## src/rtl/p_mul_seq_pkg.sv

```systemverilog
// ----------------------------------------------------------------------------
// p_mul_seq_pkg
// Shared definitions for the p_mul issue sequencer:
//   - one-hot pack-width encodings (PW_32 .. PW_2)
//   - sequencer state encoding (S_IDLE / S_RUN / S_RESP)
//   - result struct of the request legality / zero checker
//   - one-hot test helper
// ----------------------------------------------------------------------------
package p_mul_seq_pkg;

    localparam logic [4:0] PW_32 = 5'b00001;
    localparam logic [4:0] PW_16 = 5'b00010;
    localparam logic [4:0] PW_8  = 5'b00100;
    localparam logic [4:0] PW_4  = 5'b01000;
    localparam logic [4:0] PW_2  = 5'b10000;

    typedef enum logic [1:0] {
        S_IDLE = 2'd0,
        S_RUN  = 2'd1,
        S_RESP = 2'd2
    } state_t;

    typedef struct packed {
        logic illegal;
        logic zero_op;
    } chk_t;

    // True when exactly one bit of the pack-width field is set.
    function automatic logic is_onehot5(input logic [4:0] v);
        return (v != 5'd0) && ((v & (v - 5'd1)) == 5'd0);
    endfunction

endpackage

```

## src/rtl/p_mul_seq_chk.sv

```systemverilog
// ----------------------------------------------------------------------------
// p_mul_seq_chk
// Combinational request screening for the p_mul issue sequencer.
//   i_mul_l, i_mul_h  requested product half (exactly one must be set)
//   i_pw              one-hot pack width
//   i_rs1, i_rs2      operands
//   o_chk             {illegal, zero_op}
//     illegal : pw not one-hot, or mul_l == mul_h
//     zero_op : either operand is zero (product is trivially 0)
// ----------------------------------------------------------------------------
module p_mul_seq_chk
    import p_mul_seq_pkg::*;
(
    input  logic        i_mul_l,
    input  logic        i_mul_h,
    input  logic [4:0]  i_pw,
    input  logic [31:0] i_rs1,
    input  logic [31:0] i_rs2,
    output chk_t        o_chk
);

    // NOTE: every always_comb output gets a default first, so no path can
    // leave it unassigned and infer a latch.
    always_comb begin
        o_chk         = '0;
        o_chk.illegal = !is_onehot5(i_pw) || (i_mul_l == i_mul_h);
        o_chk.zero_op = (i_rs1 == 32'd0) || (i_rs2 == 32'd0);
    end

endmodule

```

## src/rtl/p_mul_seq.sv

```systemverilog
// ----------------------------------------------------------------------------
// p_mul_seq
// Issue sequencer in front of the packed multiplier p_mul. Accepts one
// mul/clmul request, holds latched operands at p_mul until it reports ready,
// and returns the captured result through a response handshake. Illegal
// encodings and zero operands are answered directly without starting p_mul.
//
// Ports
//   clock, resetn               clock, asynchronous active-low reset
//   req_valid / req_ready       request handshake
//   req_mul_l/_h, req_clmul     operation select
//   req_pw[4:0]                 one-hot pack width (32/16/8/4/2)
//   req_rs1, req_rs2            operands
//   rsp_valid / rsp_ready       response handshake
//   rsp_result, rsp_err         result (0 when rsp_err)
//   mul_valid / mul_ready       p_mul handshake
//   mul_mul_l/_h, mul_clmul,
//   mul_pw, mul_crs1, mul_crs2  latched operation to p_mul
//   mul_result                  p_mul result, valid with mul_ready
//   perf_ops, perf_busy         performance counters (P_MUL_SEQ_PERF_EN only)
//
// Configuration: define P_MUL_SEQ_PERF_EN to add the perf_ops / perf_busy
// counters (CNT_W bits, wrapping).
// ----------------------------------------------------------------------------
module p_mul_seq
    import p_mul_seq_pkg::*;
#(
    parameter int CNT_W = 32
) (
    input  logic              clock,
    input  logic              resetn,
    input  logic              req_valid,
    output logic              req_ready,
    input  logic              req_mul_l,
    input  logic              req_mul_h,
    input  logic              req_clmul,
    input  logic [4:0]        req_pw,
    input  logic [31:0]       req_rs1,
    input  logic [31:0]       req_rs2,
    output logic              rsp_valid,
    input  logic              rsp_ready,
    output logic [31:0]       rsp_result,
    output logic              rsp_err,
    output logic              mul_valid,
    input  logic              mul_ready,
    output logic              mul_mul_l,
    output logic              mul_mul_h,
    output logic              mul_clmul,
    output logic [4:0]        mul_pw,
    output logic [31:0]       mul_crs1,
    output logic [31:0]       mul_crs2,
    input  logic [31:0]       mul_result
`ifdef P_MUL_SEQ_PERF_EN
   ,output logic [CNT_W-1:0]  perf_ops,
    output logic [CNT_W-1:0]  perf_busy
`endif
);

    state_t      r_state;
    logic        r_req_ready;
    logic        r_mul_valid;
    logic        r_rsp_valid;
    logic        r_rsp_err;
    logic [31:0] r_rsp_result;
    logic        r_mul_l;
    logic        r_mul_h;
    logic        r_clmul;
    logic [4:0]  r_pw;
    logic [31:0] r_rs1;
    logic [31:0] r_rs2;
    chk_t        w_chk;

    // Screening looks at the live request; its verdict is only used in the
    // accepting cycle, after which everything runs from the latched copy.
    p_mul_seq_chk u_chk (
        .i_mul_l (req_mul_l),
        .i_mul_h (req_mul_h),
        .i_pw    (req_pw),
        .i_rs1   (req_rs1),
        .i_rs2   (req_rs2),
        .o_chk   (w_chk)
    );

    // req_ready is registered so it stays low while resetn is low and only
    // rises on the first clock after release.
    // NOTE: state registers use non-blocking assignments so every register
    // in this block samples pre-edge values, independent of statement order.
    // NOTE: the operand registers are few and drive outputs, so they are
    // reset along with the control state rather than left uninitialised.
    always_ff @(posedge clock or negedge resetn) begin
        if (!resetn) begin
            r_state      <= S_IDLE;
            r_req_ready  <= 1'b0;
            r_mul_valid  <= 1'b0;
            r_rsp_valid  <= 1'b0;
            r_rsp_err    <= 1'b0;
            r_rsp_result <= 32'd0;
            r_mul_l      <= 1'b0;
            r_mul_h      <= 1'b0;
            r_clmul      <= 1'b0;
            r_pw         <= 5'd0;
            r_rs1        <= 32'd0;
            r_rs2        <= 32'd0;
        end else begin
            case (r_state)
                S_IDLE: begin
                    r_req_ready <= 1'b1;
                    if (req_valid && r_req_ready) begin
                        r_req_ready <= 1'b0;
                        r_mul_l     <= req_mul_l;
                        r_mul_h     <= req_mul_h;
                        r_clmul     <= req_clmul;
                        r_pw        <= req_pw;
                        r_rs1       <= req_rs1;
                        r_rs2       <= req_rs2;
                        if (w_chk.illegal || w_chk.zero_op) begin
                            // Answered locally; p_mul is never started.
                            r_rsp_result <= 32'd0;
                            r_rsp_err    <= w_chk.illegal;
                            r_rsp_valid  <= 1'b1;
                            r_state      <= S_RESP;
                        end else begin
                            r_mul_valid <= 1'b1;
                            r_state     <= S_RUN;
                        end
                    end
                end
                S_RUN: begin
                    if (mul_ready) begin
                        // Dropping mul_valid here keeps p_mul from re-arming.
                        r_mul_valid  <= 1'b0;
                        r_rsp_result <= mul_result;
                        r_rsp_err    <= 1'b0;
                        r_rsp_valid  <= 1'b1;
                        r_state      <= S_RESP;
                    end
                end
                S_RESP: begin
                    if (rsp_ready) begin
                        r_rsp_valid <= 1'b0;
                        r_req_ready <= 1'b1;
                        r_state     <= S_IDLE;
                    end
                end
                default: begin
                    r_mul_valid <= 1'b0;
                    r_rsp_valid <= 1'b0;
                    r_req_ready <= 1'b0;
                    r_state     <= S_IDLE;
                end
            endcase
        end
    end

    assign req_ready  = r_req_ready;
    assign rsp_valid  = r_rsp_valid;
    assign rsp_result = r_rsp_result;
    assign rsp_err    = r_rsp_err;
    assign mul_valid  = r_mul_valid;
    assign mul_mul_l  = r_mul_l;
    assign mul_mul_h  = r_mul_h;
    assign mul_clmul  = r_clmul;
    assign mul_pw     = r_pw;
    assign mul_crs1   = r_rs1;
    assign mul_crs2   = r_rs2;

`ifdef P_MUL_SEQ_PERF_EN
    logic [CNT_W-1:0] r_perf_ops;
    logic [CNT_W-1:0] r_perf_busy;

    always_ff @(posedge clock or negedge resetn) begin
        if (!resetn) begin
            r_perf_ops  <= '0;
            r_perf_busy <= '0;
        end else begin
            if (r_rsp_valid && rsp_ready)
                r_perf_ops <= r_perf_ops + 1'b1;
            if (r_state == S_RUN)
                r_perf_busy <= r_perf_busy + 1'b1;
        end
    end

    assign perf_ops  = r_perf_ops;
    assign perf_busy = r_perf_busy;
`else
    // CNT_W only sizes the perf counters, which are absent in this build.
    logic w_unused_cnt_w;
    assign w_unused_cnt_w = (CNT_W > 0);
`endif

endmodule

```

## config.mk

```make
export PLATFORM = asap7
export DESIGN_NAME = p_mul_seq
export DESIGN_NICKNAME = d
export VERILOG_FILES = /design/src/rtl/p_mul_seq_pkg.sv /design/src/rtl/p_mul_seq_chk.sv /design/src/rtl/p_mul_seq.sv
export SDC_FILE = /design/constraint.sdc
export NUM_CORES = 1
export LEC_CHECK = 0
export ABC_CLOCK_PERIOD_IN_PS = 285
export BUFFER_PORTS_ARGS = -buffer_cell BUFx2_ASAP7_75t_R
export CELL_PAD_IN_SITES_DETAIL_PLACEMENT = 1
export CELL_PAD_IN_SITES_GLOBAL_PLACEMENT = 1
export CORE_MARGIN = 1
export CORE_UTILIZATION = 39
export CORNER = BC
export DETAILED_ROUTE_END_ITERATION = 10
export PLACE_DENSITY = 0.85
export SLEW_MARGIN = 20
export SYNTH_ARGS = -nofsm -noshare
export SYNTH_HDL_FRONTEND = slang
export SYNTH_SLANG_ARGS = --single-unit
```

## constraint.sdc

```tcl
# times in ps, capacitances in fF
create_clock -name clock -period 285 [get_ports clock]
set_input_delay 14.25 -clock clock [delete_from_list [all_inputs] [get_ports clock]]
set_output_delay 14.25 -clock clock [all_outputs]
set_load 10 [all_outputs]
```

==> results by group, run 1 <==
Run
  – Max-cap viol count: 0

Timing
  – Final hold vios: 0
  – Unrepaired setup endpoints after global routing: no
  – Final period utilization: roughly four fifths
  – Setup tns final: 0 ps
  – Post-route clock skew: 5.221 ps
  – Worst slew margin: between 50% and 60%
  – Setup violators final: 0
  – Least-Margin Pin Slew: approximately 140 ps
  – Worst setup margin: 52.26 ps
  – Pins Over Slew Limit: 0
  – Minimum clock period: 232.7 ps
  – Max Clock Freq: 4.297 GHz

Yosys
  – Post-synth top cells: INVx1, DFFASRHQNx1, AO21x1
  – Ys async rst share: 100.0%
  – Total of warnings raised by yosys: 1
  – Mapped Area: just over 70 um2
  – Post-synth top flop: DFFASRHQNx1
  – Most common cell in the synthesized netlist: INVx1
  – Number of synthesized register bits: 110
  – Avg Cell Area, Syn: between 0.1 and 0.15 um2
  – Seq/Total Area, Yosys: 58.20%
  – Count of cell types in the netlist: 27
  – Synth Instances: 490
  – Top post-synthesis cells by area: DFFASRHQNx1, AO21x1, AND3x1
  – Yosys top cell by area: DFFASRHQNx1
  – Top-area cell type share of the netlist area: about three fifths

Drt
  – Top layer in use: M5
  – M3 WL: between 1000 and 1500 um
  – Routed len/inst: ~2.4 um
  – Detailed-route via count: about 7600
  – Final ANT Viol Nets: 0
  – 1st-iter DRT viols: roughly 270
  – M4 wire len: ~370 um
  – DRC Markers: 0
  – Drt pass-1 iters: 6
  – WL M2: 858 um
  – Vias per inst: about 6.7
  – DRT Wirelength: approximately 2800 um

Critical path
  – CP Capture Type: register
  – Critical Path RT: about 320 ps
  – Kind of critical path: register to register
  – Nature of the critical path startpoint: register
  – Crit-path max FO: 33
  – CP Data Arrival Time: roughly 270 ps
  – Worst reg2reg path depth: 6

Global route
  – GRT Residual Overflow: 0
  – Number of global-route vias before repair: just over 7000
  – Largest net degree at the start of global routing: about 110
  – Total Routing Usage GR: roughly 13%
  – First-pass GRT wire length: 3911 um

Clocking
  – CTS Root Cell: BUFx4
  – Post-CTS Setup Inserts: 0
  – H-tree depth reported by CTS: 3
  – Cts bufs inserted: 9
  – Clk pin slew, worst setup/hold paths: 23 ps
  – Clock Latency Late Sink: 52 ps
  – CTS tree: done
  – CTS Buffer Depth: 2
  – CTS sink cnt: 110

Placement
  – Placement Setup Slack: 62.83 ps
  – Hpwl dp: roughly 1500 um
  – Final RePlAce weighted congestion: between 0.5 and 0.6
  – Port bufs: approximately 220

Power
  – Switch share: between 50 and 60%
  – Leakage: approximately 0.053 uW
  – Pwr/cell area: ~27000 mW/mm2
  – Pint: about 1500 uW
  – Clk pwr share: a little under an eighth
  – Overall power: roughly 3000 uW
  – Worst vdd ir: just under 8 mV
  – Net switching power: ~1500 uW
  – Sequential share of power: just under 30%
  – Comb pwr share: between 50 and 60%

Floorplanning
  – Die span in y: ~16 um
  – Initial Util: around 40%
  – Total die area: roughly 240 um2
  – # rows: between 40 and 50
  – I/O pin cnt: 217
  – Die W: between 15 and 20 um
  – Core Region: about 180 um2

Finish
  – Share of layout cells above drive strength 1: 47.09%
  – Ant. Diodes: 0
  – Nets: about 1200
  – Area grow syn2layout: 57.69%

Outcome
  – Status: complete, no violations

Hold path
  – HP Class: input pin to register
  – Hold-critical path depth: 4
[layout by cell type (no fill, tap or decap)]
cell / netlist / routed
BUFx2: 29 / 459
INVx1: 117 / 117
DFFASRHQNx1: 110 / 110
TIEHIx1: 1 / 110
AO21x1: 78 / 78
AND3x1: 70 / 70
AO32x1: 34 / 34
OR4x1: 10 / 10
OR5x1: 10 / 10
BUFx4: 0 / 9
NAND2x1: 4 / 4
NOR2x1: 4 / 4
BUFx3: 2 / 4
BUFx6f: 3 / 3
OA21x2: 2 / 2
AND2x2: 2 / 2
XOR2x2: 2 / 2
INVx5: 0 / 2
BUFx12: 0 / 2
OR3x2: 0 / 1
AOI211x1: 1 / 1
AND2x4: 1 / 1
OR3x1: 2 / 1
OR2x2: 1 / 1
AOI21x1: 1 / 1
AO31x2: 1 / 1
NAND3x1: 1 / 1
AO22x1: 1 / 1
OAI21x1: 1 / 1
OA211x2: 1 / 1
AND4x1: 1 / 1
INVx4: 0 / 1
BUFx8: 0 / 1
CKINVDCx5p33: 0 / 1
[through the flow]
step	instance area, um2	hold slack (ps)	cells	util, %
floorplan	76.41	-2.654	599	-
global placement	93.09	27.91	886	52.12
detailed placement	93.09	29.07	886	52.12
CTS	108.5	-17.71	1083	60.73
global route	113.0	0.3452	1145	63.26
finish	113.0	2.801	1145	63.26
[layer usage]
| metal | global-route usage (%) | vias to the layer above |
|---|---|---|
| M6 | 0 | 0 |
| M4 | 4.898 | 111 |
| M2 | 26.25 | 4124 |
| M5 | 4.014 | 0 |
| M3 | 27.00 | 760 |
| M1 | - | 2632 |
| M7 | 0 | - |
[kinds of logic (layout without fill, tap and decap cells)]
kind of cell | Yosys count | after routing | share of synthesized area, %
xor gates and xnor gates | 2 | 2 | 0.4477
DFF | 110 | 110 | 58.20
buffers and inverters | 151 | 599 | 10.95
other | 1 | 110 | 0.06105
AOI/OAI and AO/OA | 120 | 120 | 16.59
and+or+nand+nor | 106 | 106 | 13.76
[power by group through the flow]
| stage | Combinational (uW) | Sequential, uW | Clock [uW] |
|---|---|---|---|
| floorplan | 1360 | 880 | 0 |
| global placement | 1670 | 893 | 0 |
| detailed placement | 1690 | 897 | 0 |
| CTS | 1750 | 880 | 359 |
| global route | 1850 | 894 | 377 |
| finish | 1800 | 886 | 363 |
[registers in the layout (all words and copies together) (netlist names), 2 cells and up]
register / cells
rsp_result: 32
mul_pw: 5
r_state: 2
mul_crs2: 32
mul_crs1: 32
[worst max-delay path, cell delays in order, from the launching register on]
cell         delay (ps)
DFFASRHQNx1          62
AND3x1               30
AOI211x1             15
INVx1                12
AO31x2               48
AO32x1               32
BUFx2                15
[layout make-up]
class,count,area [um2]
tap,98,2.858
clock buffer,12,1.560
fill,1484,65.62
clock inverter,4,0.6124
multi-input combinational,228,22.07
timing repair buffer,466,34.25
sequential,110,41.70
tie,110,4.811
inverter,117,5.118
[final timing paths]
| kind | end | startpoint | slack [ps] |
|---|---|---|---|
| hold / removal | rsp_result[7] | mul_result[7] | 3 |
| min in group asynchronous | mul_valid | resetn | 6 |
| setup reg to reg | rsp_result[13] | r_state[1] | 52 |
| setup / recovery | rsp_result[13] | r_state[1] | 52 |
| hold reg to reg | mul_pw[2] | mul_pw[2] | 48 |
| max in group asynchronous | mul_crs1[29] | resetn | 230 |
[what timing repair did]
action | CTS | global route
resized for setup | 0 | 0
endpoints found under the hold margin | 131 | 35
hold buffers | 181 | 62
Power figures use the tool's default switching activity.
==> inputs of run 2 (changes only) <==
ABC_CLOCK_PERIOD_IN_PS = 240   (was 285)
clock period = 240 ps   (was 285 ps; I/O delays follow)
==> results by group, run 2 (synthesis gave the netlist of run 1 again) <==
Finish
  – Area grow syn2layout: 59.04%
  – Most frequent cells in the layout: BUFx2, INVx1, DFFASRHQNx1, TIEHIx1, AO21x1
  – Most common cell after layout, fill and taps aside: BUFx2
  – Number of fill cells: between 1000 and 1500
  – Core Util, Final: 63.80%
  – Final Cell Area: about 110 um2
  – Nets: about 1200
  – Share of layout cells above drive strength 1: 47.59%
  – Ant. Diodes: 0

Clocking
  – CTS Root Cell: BUFx4
  – H-tree depth reported by CTS: 3
  – Clock Latency Late Sink: roughly 52 ps
  – CTS tree: done
  – Clk pin slew, worst setup/hold paths: roughly 27 ps
  – CTS sink cnt: 110
  – Post-CTS Setup Inserts: 0
  – Cts bufs inserted: 9
  – CTS Buffer Depth: 2

Global route
  – Number of global-route vias before repair: a little under 7000
  – Total Routing Usage GR: 12.57%
  – First-pass GRT wire length: between 3000 and 4000 um
  – Largest net degree at the start of global routing: ~110
  – GRT Residual Overflow: 0

Floorplanning
  – Die span in y: 15.55 um
  – Die W: between 15 and 20 um
  – Total die area: ~240 um2
  – Initial Util: between 40% and 50%
  – I/O pin cnt: 217
  – # rows: just under 50
  – Core Region: about 180 um2

Outcome
  – Failing checks: negative setup slack
  – Status: complete, but fails checks

Placement
  – Hpwl dp: approximately 1500 um
  – Port bufs: ~220
  – Placement Setup Slack: ~22 ps
  – Final RePlAce weighted congestion: roughly 0.57
  – Placed inst area: around 94 um2

Drt
  – Vias per inst: around 6.6
  – Final ANT Viol Nets: 0
  – Drt pass-1 iters: 4
  – Detailed-route via count: 7666
  – 1st-iter DRT viols: between 200 and 300
  – DRT Wirelength: 2945 um
  – Routed len/inst: about 2.5 um
  – DRC Markers: 0

Critical path
  – Kind of critical path: register to register
  – Crit-path max FO: about 100
  – CP Capture Type: register
  – Nature of the critical path startpoint: register
  – Critical Path RT: around 290 ps
  – CP Data Arrival Time: between 200 and 300 ps

Timing
  – Minimum clock period: 248.6 ps
  – Pins Over Slew Limit: 0
  – Worst setup margin: -8.556 ps
  – Least-Margin Pin Slew: between 150 and 200 ps
  – Post-route clock skew: 5.391 ps
  – Worst slew margin: 48.70%
  – Setup tns final: -155.8 ps
  – Final hold vios: 0
  – Final period utilization: 103.6%
  – Setup violators final: 37
  – Max Clock Freq: 4.023 GHz

Power
  – Worst vdd ir: roughly 7.7 mV
  – Pwr/cell area: roughly 32000 mW/mm2
  – Overall power: 3614 uW
  – Leakage: roughly 0.054 uW

Run
  – Max-cap viol count: 0

Hold path
  – HP Class: input pin to register
run 2: cell types whose count changed in the layout (fill, tap and decap cells not counted):
cell	change
AO31x2	+1
BUFx12	-2
BUFx2	+4
BUFx24	+1
BUFx3	+4
BUFx8	-1
CKINVDCx5p33	-1
CKINVDCx6p67	+1
INVx3	+1
INVx4	+1
INVx5	+1
run 2: per-stage QoR:
step / instances / hold WS [ps]
after global placement: 891 / 28.20
final: 1155 / 0.7596
after CTS: 1090 / -20.54
after floorplan: 599 / -4.904
after global routing: 1155 / -0.09627
after detailed placement: 891 / 28.38
run 2: path summary, 6_finish.rpt:
check | from | end | slack [ps] | cells past startpoint
max in group asynchronous | resetn | mul_pw[2] | 171 | 5
setup reg to reg | req_ready | mul_pw[4] | -9 | 6
setup / recovery | req_ready | mul_pw[4] | -9 | 6
min in group asynchronous | resetn | mul_crs1[29] | 17 | 5
hold / removal | req_pw[3] | mul_pw[3] | 0.8 | 5
hold reg to reg | mul_crs1[26] | mul_crs1[26] | 49 | 2
run 2: layout make-up:
class / instances / area [um2] / share of cell area, %
well taps: 98 / 2.858 / 2.508
inverters: 117 / 5.118 / 4.491
tie cells: 110 / 4.811 / 4.223
clock buffers: 9 / 0.9185 / 0.8061
clock inverters: 7 / 0.9040 / 0.7933
multi-input cells: 229 / 22.31 / 19.58
repair buffers: 475 / 35.33 / 31.00
flip-flops and latches: 110 / 41.70 / 36.60
run 2: metal layers:
layer	wire length, um	vias to the layer above	share of wire, %	track usage (%)
M1	-	2655	-	-
M5	120	0	4.1	4.216
M7	0	-	0	0
M4	389	130	13	4.607
M2	897	4148	30	26.28
M3	1538	733	52	26.33
M6	0	0	0	0
run 2: report_power, final:
part	switching, uW	internal [uW]
clock network	263	115
logic	1510	681
registers	89.2	957
total	1860	1750
run 2: what timing repair did:
item / in CTS / in global routing
hold endpoints to repair: 142 / 67
endpoints found under the setup margin: 0 / 20
resized for setup: 0 / 0
hold buffers: 183 / 64
run 2: worst max-delay path, stage by stage, from the launching register on:
cell	delay (ps)
DFFASRHQNx1	51
INVx1	13
NAND2x1	17
AOI211x1	28
BUFx24	34
AND3x1	31
AO21x1	17
==> inputs of run 3 (changes only) <==
CORE_UTILIZATION = 40   (was 39)
PLACE_DENSITY = 0.83   (was 0.85)
SYNTH_HIERARCHICAL = 1   (was default)
SYNTH_MINIMUM_KEEP_SIZE = 0   (was default)
==> results by group, run 3 <==
Power
  – Pwr/cell area: 35570 mW/mm2
  – Overall power: 4260 uW
  – Worst vdd ir: ~8.8 mV
  – Leakage: roughly 0.057 uW

Timing
  – Setup violators final: 0
  – Max Clock Freq: between 4 and 5 GHz
  – Setup tns final: 0 ps
  – Final period utilization: 99.51%
  – Minimum clock period: between 200 and 250 ps
  – Worst slew margin: 49.70%
  – Final hold vios: 0
  – Worst setup margin: around 1.2 ps
  – Pins Over Slew Limit: 0
  – Unrepaired setup endpoints after global routing: no
  – Least-Margin Pin Slew: 161.0 ps
  – Post-route clock skew: ~2.9 ps

Clocking
  – CTS sink cnt: 110
  – Cts bufs inserted: 9
  – CTS Buffer Depth: 2
  – CTS Root Cell: BUFx4
  – H-tree depth reported by CTS: 3
  – Clock Latency Late Sink: just under 50 ps
  – Clk pin slew, worst setup/hold paths: 23 ps
  – Post-CTS Setup Inserts: 0
  – CTS tree: done

Run
  – Max-cap viol count: 0

Drt
  – Drt pass-1 iters: 4
  – Routed len/inst: between 2 and 2.5 um
  – DRT Wirelength: between 2000 and 3000 um
  – Detailed-route via count: between 7000 and 8000
  – Final ANT Viol Nets: 0
  – 1st-iter DRT viols: ~220
  – Vias per inst: 6.381
  – DRC Markers: 0

Yosys
  – Total of warnings raised by yosys: 33
  – Most common cell in the synthesized netlist: INVx1
  – Number of synthesized register bits: 110
  – Top post-synthesis cells by area: DFFASRHQNx1, NOR2x1, AO21x1
  – Post-synth top cells: INVx1, DFFASRHQNx1, NOR2x1
  – Ys async rst share: 100.0%
  – Seq/Total Area, Yosys: 54.98%
  – Synth Instances: approximately 500
  – Yosys top cell by area: DFFASRHQNx1
  – Count of cell types in the netlist: 25
  – Post-synth top flop: DFFASRHQNx1
  – Top-area cell type share of the netlist area: 54.98%
  – Avg Cell Area, Syn: around 0.15 um2
  – Mapped Area: 75.85 um2

Critical path
  – Reg2reg end: mul_crs1[18]
  – Crit-path max FO: 80
  – Worst r2r src: req_ready
  – Critical Path RT: around 290 ps
  – Reg2Reg Setup Slack: approximately 1.2 ps
  – Worst reg2reg path depth: 6
  – CP Capture Type: register
  – Kind of critical path: register to register
  – Nature of the critical path startpoint: register
  – CP Data Arrival Time: roughly 290 ps

Global route
  – Total Routing Usage GR: 12.56%
  – Number of global-route vias before repair: 7184
  – Largest net degree at the start of global routing: between 80 and 90
  – M2 Use GR: roughly 26%
  – M3 GRT Util: between 20% and 30%
  – First-pass GRT wire length: around 3900 um
  – GR Layer Usage M4: 3.975%
  – GR peak layer: M3
  – GRT Residual Overflow: 0

Placement
  – Port bufs: roughly 220
  – Placement Setup Slack: a little over 20 ps
  – Hpwl dp: about 1500 um
  – Final RePlAce weighted congestion: 0.5667

Finish
  – Area grow syn2layout: 57.88%
  – Nets: about 1200
  – Most frequent cells in the layout: BUFx2, INVx1, DFFASRHQNx1, TIEHIx1, NOR2x1
  – Ant. Diodes: 0
  – Area occupied by registers: 41.70 um2
  – Most common cell after layout, fill and taps aside: BUFx2
  – Share of layout cells above drive strength 1: a little over half
  – Multi-input gate area: about 25 um2
  – Number of fill cells: around 1600

Outcome
  – Status: complete, no violations

Floorplanning
  – I/O pin cnt: roughly 220
  – Total die area: 248.7 um2
  – Die span in y: 15.77 um
  – # rows: 50
  – Die W: around 16 um
  – Core Region: between 150 and 200 um2
  – Initial Util: around 41%

Hold path
  – HP Class: input pin to asynchronous set/reset pin
-- run 3: worst max-delay path, stage by stage (launching register included) --
cell and delay [ps]:
DFFASRHQNx1 56, INVx3 14, AND4x2 35, BUFx24 24
NOR2x1 21, AO21x2 22, BUFx2 15
-- run 3: repair_timing --
action	CTS	global route
gates resized for setup	0	0
endpoints found under the hold margin	132	48
endpoints found under the setup margin	0	0
hold buffers	189	95
-- run 3: cell families after synthesis --
kind of cell | after synthesis | synth area share, %
buffers and inverters | 144 | 11.80
flip-flops | 110 | 54.98
XOR/XNOR | 2 | 0.4229
AO/OA/AOI/OAI | 148 | 19.70
AND/OR/NAND/NOR | 107 | 13.03
other | 1 | 0.05767
-- run 3: layer usage --
| layer | wire (um) | vias to the layer above |
|---|---|---|
| M7 | 0 | - |
| M3 | 1556 | 697 |
| M5 | 149 | 0 |
| M4 | 361 | 123 |
| M1 | - | 2775 |
| M2 | 871 | 4190 |
| M6 | 0 | 0 |
-- run 3: report_power, final --
group / total [uW] / switching [uW] / internal [uW]
Clock: 430 / 237 / 192
Sequential: 1210 / 217 / 990
Combinational: 2620 / 1640 / 982
Total: 4260 / 2090 / 2170
-- run 3: final cells by class --
class | count | share of cell area (%)
clock inverter | 3 | 0.2192
sequential | 110 | 34.82
multi-input combinational | 257 | 21.02
inverter | 115 | 4.237
tie | 110 | 4.018
tap | 100 | 2.435
timing repair buffer | 512 | 31.80
clock buffer | 13 | 1.449
-- run 3: metrics by stage --
step	instance area, um2	cells	hold slack [ps]	util, %
2_1_floorplan	80.61	621	-4.904	-
3_3_place_gp	97.04	920	26.89	52.41
3_5_place_dp	97.04	920	27.13	52.41
4_1_cts	112.8	1125	-24.85	60.93
5_1_grt	119.7	1220	0.4918	64.67
6_report	119.7	1220	0.8988	64.67
-- run 3: worst max-delay path by stage --
stage / depth (start not counted) / end / startpoint
floorplan: 8 / rsp_result[0] / req_rs1[26]
global placement: 9 / rsp_result[17] / req_rs1[5]
detailed placement: 9 / rsp_result[13] / req_rs1[26]
CTS: 6 / mul_crs1[16] / req_ready
global route: 6 / mul_crs1[18] / req_ready
finish: 6 / mul_crs1[18] / req_ready
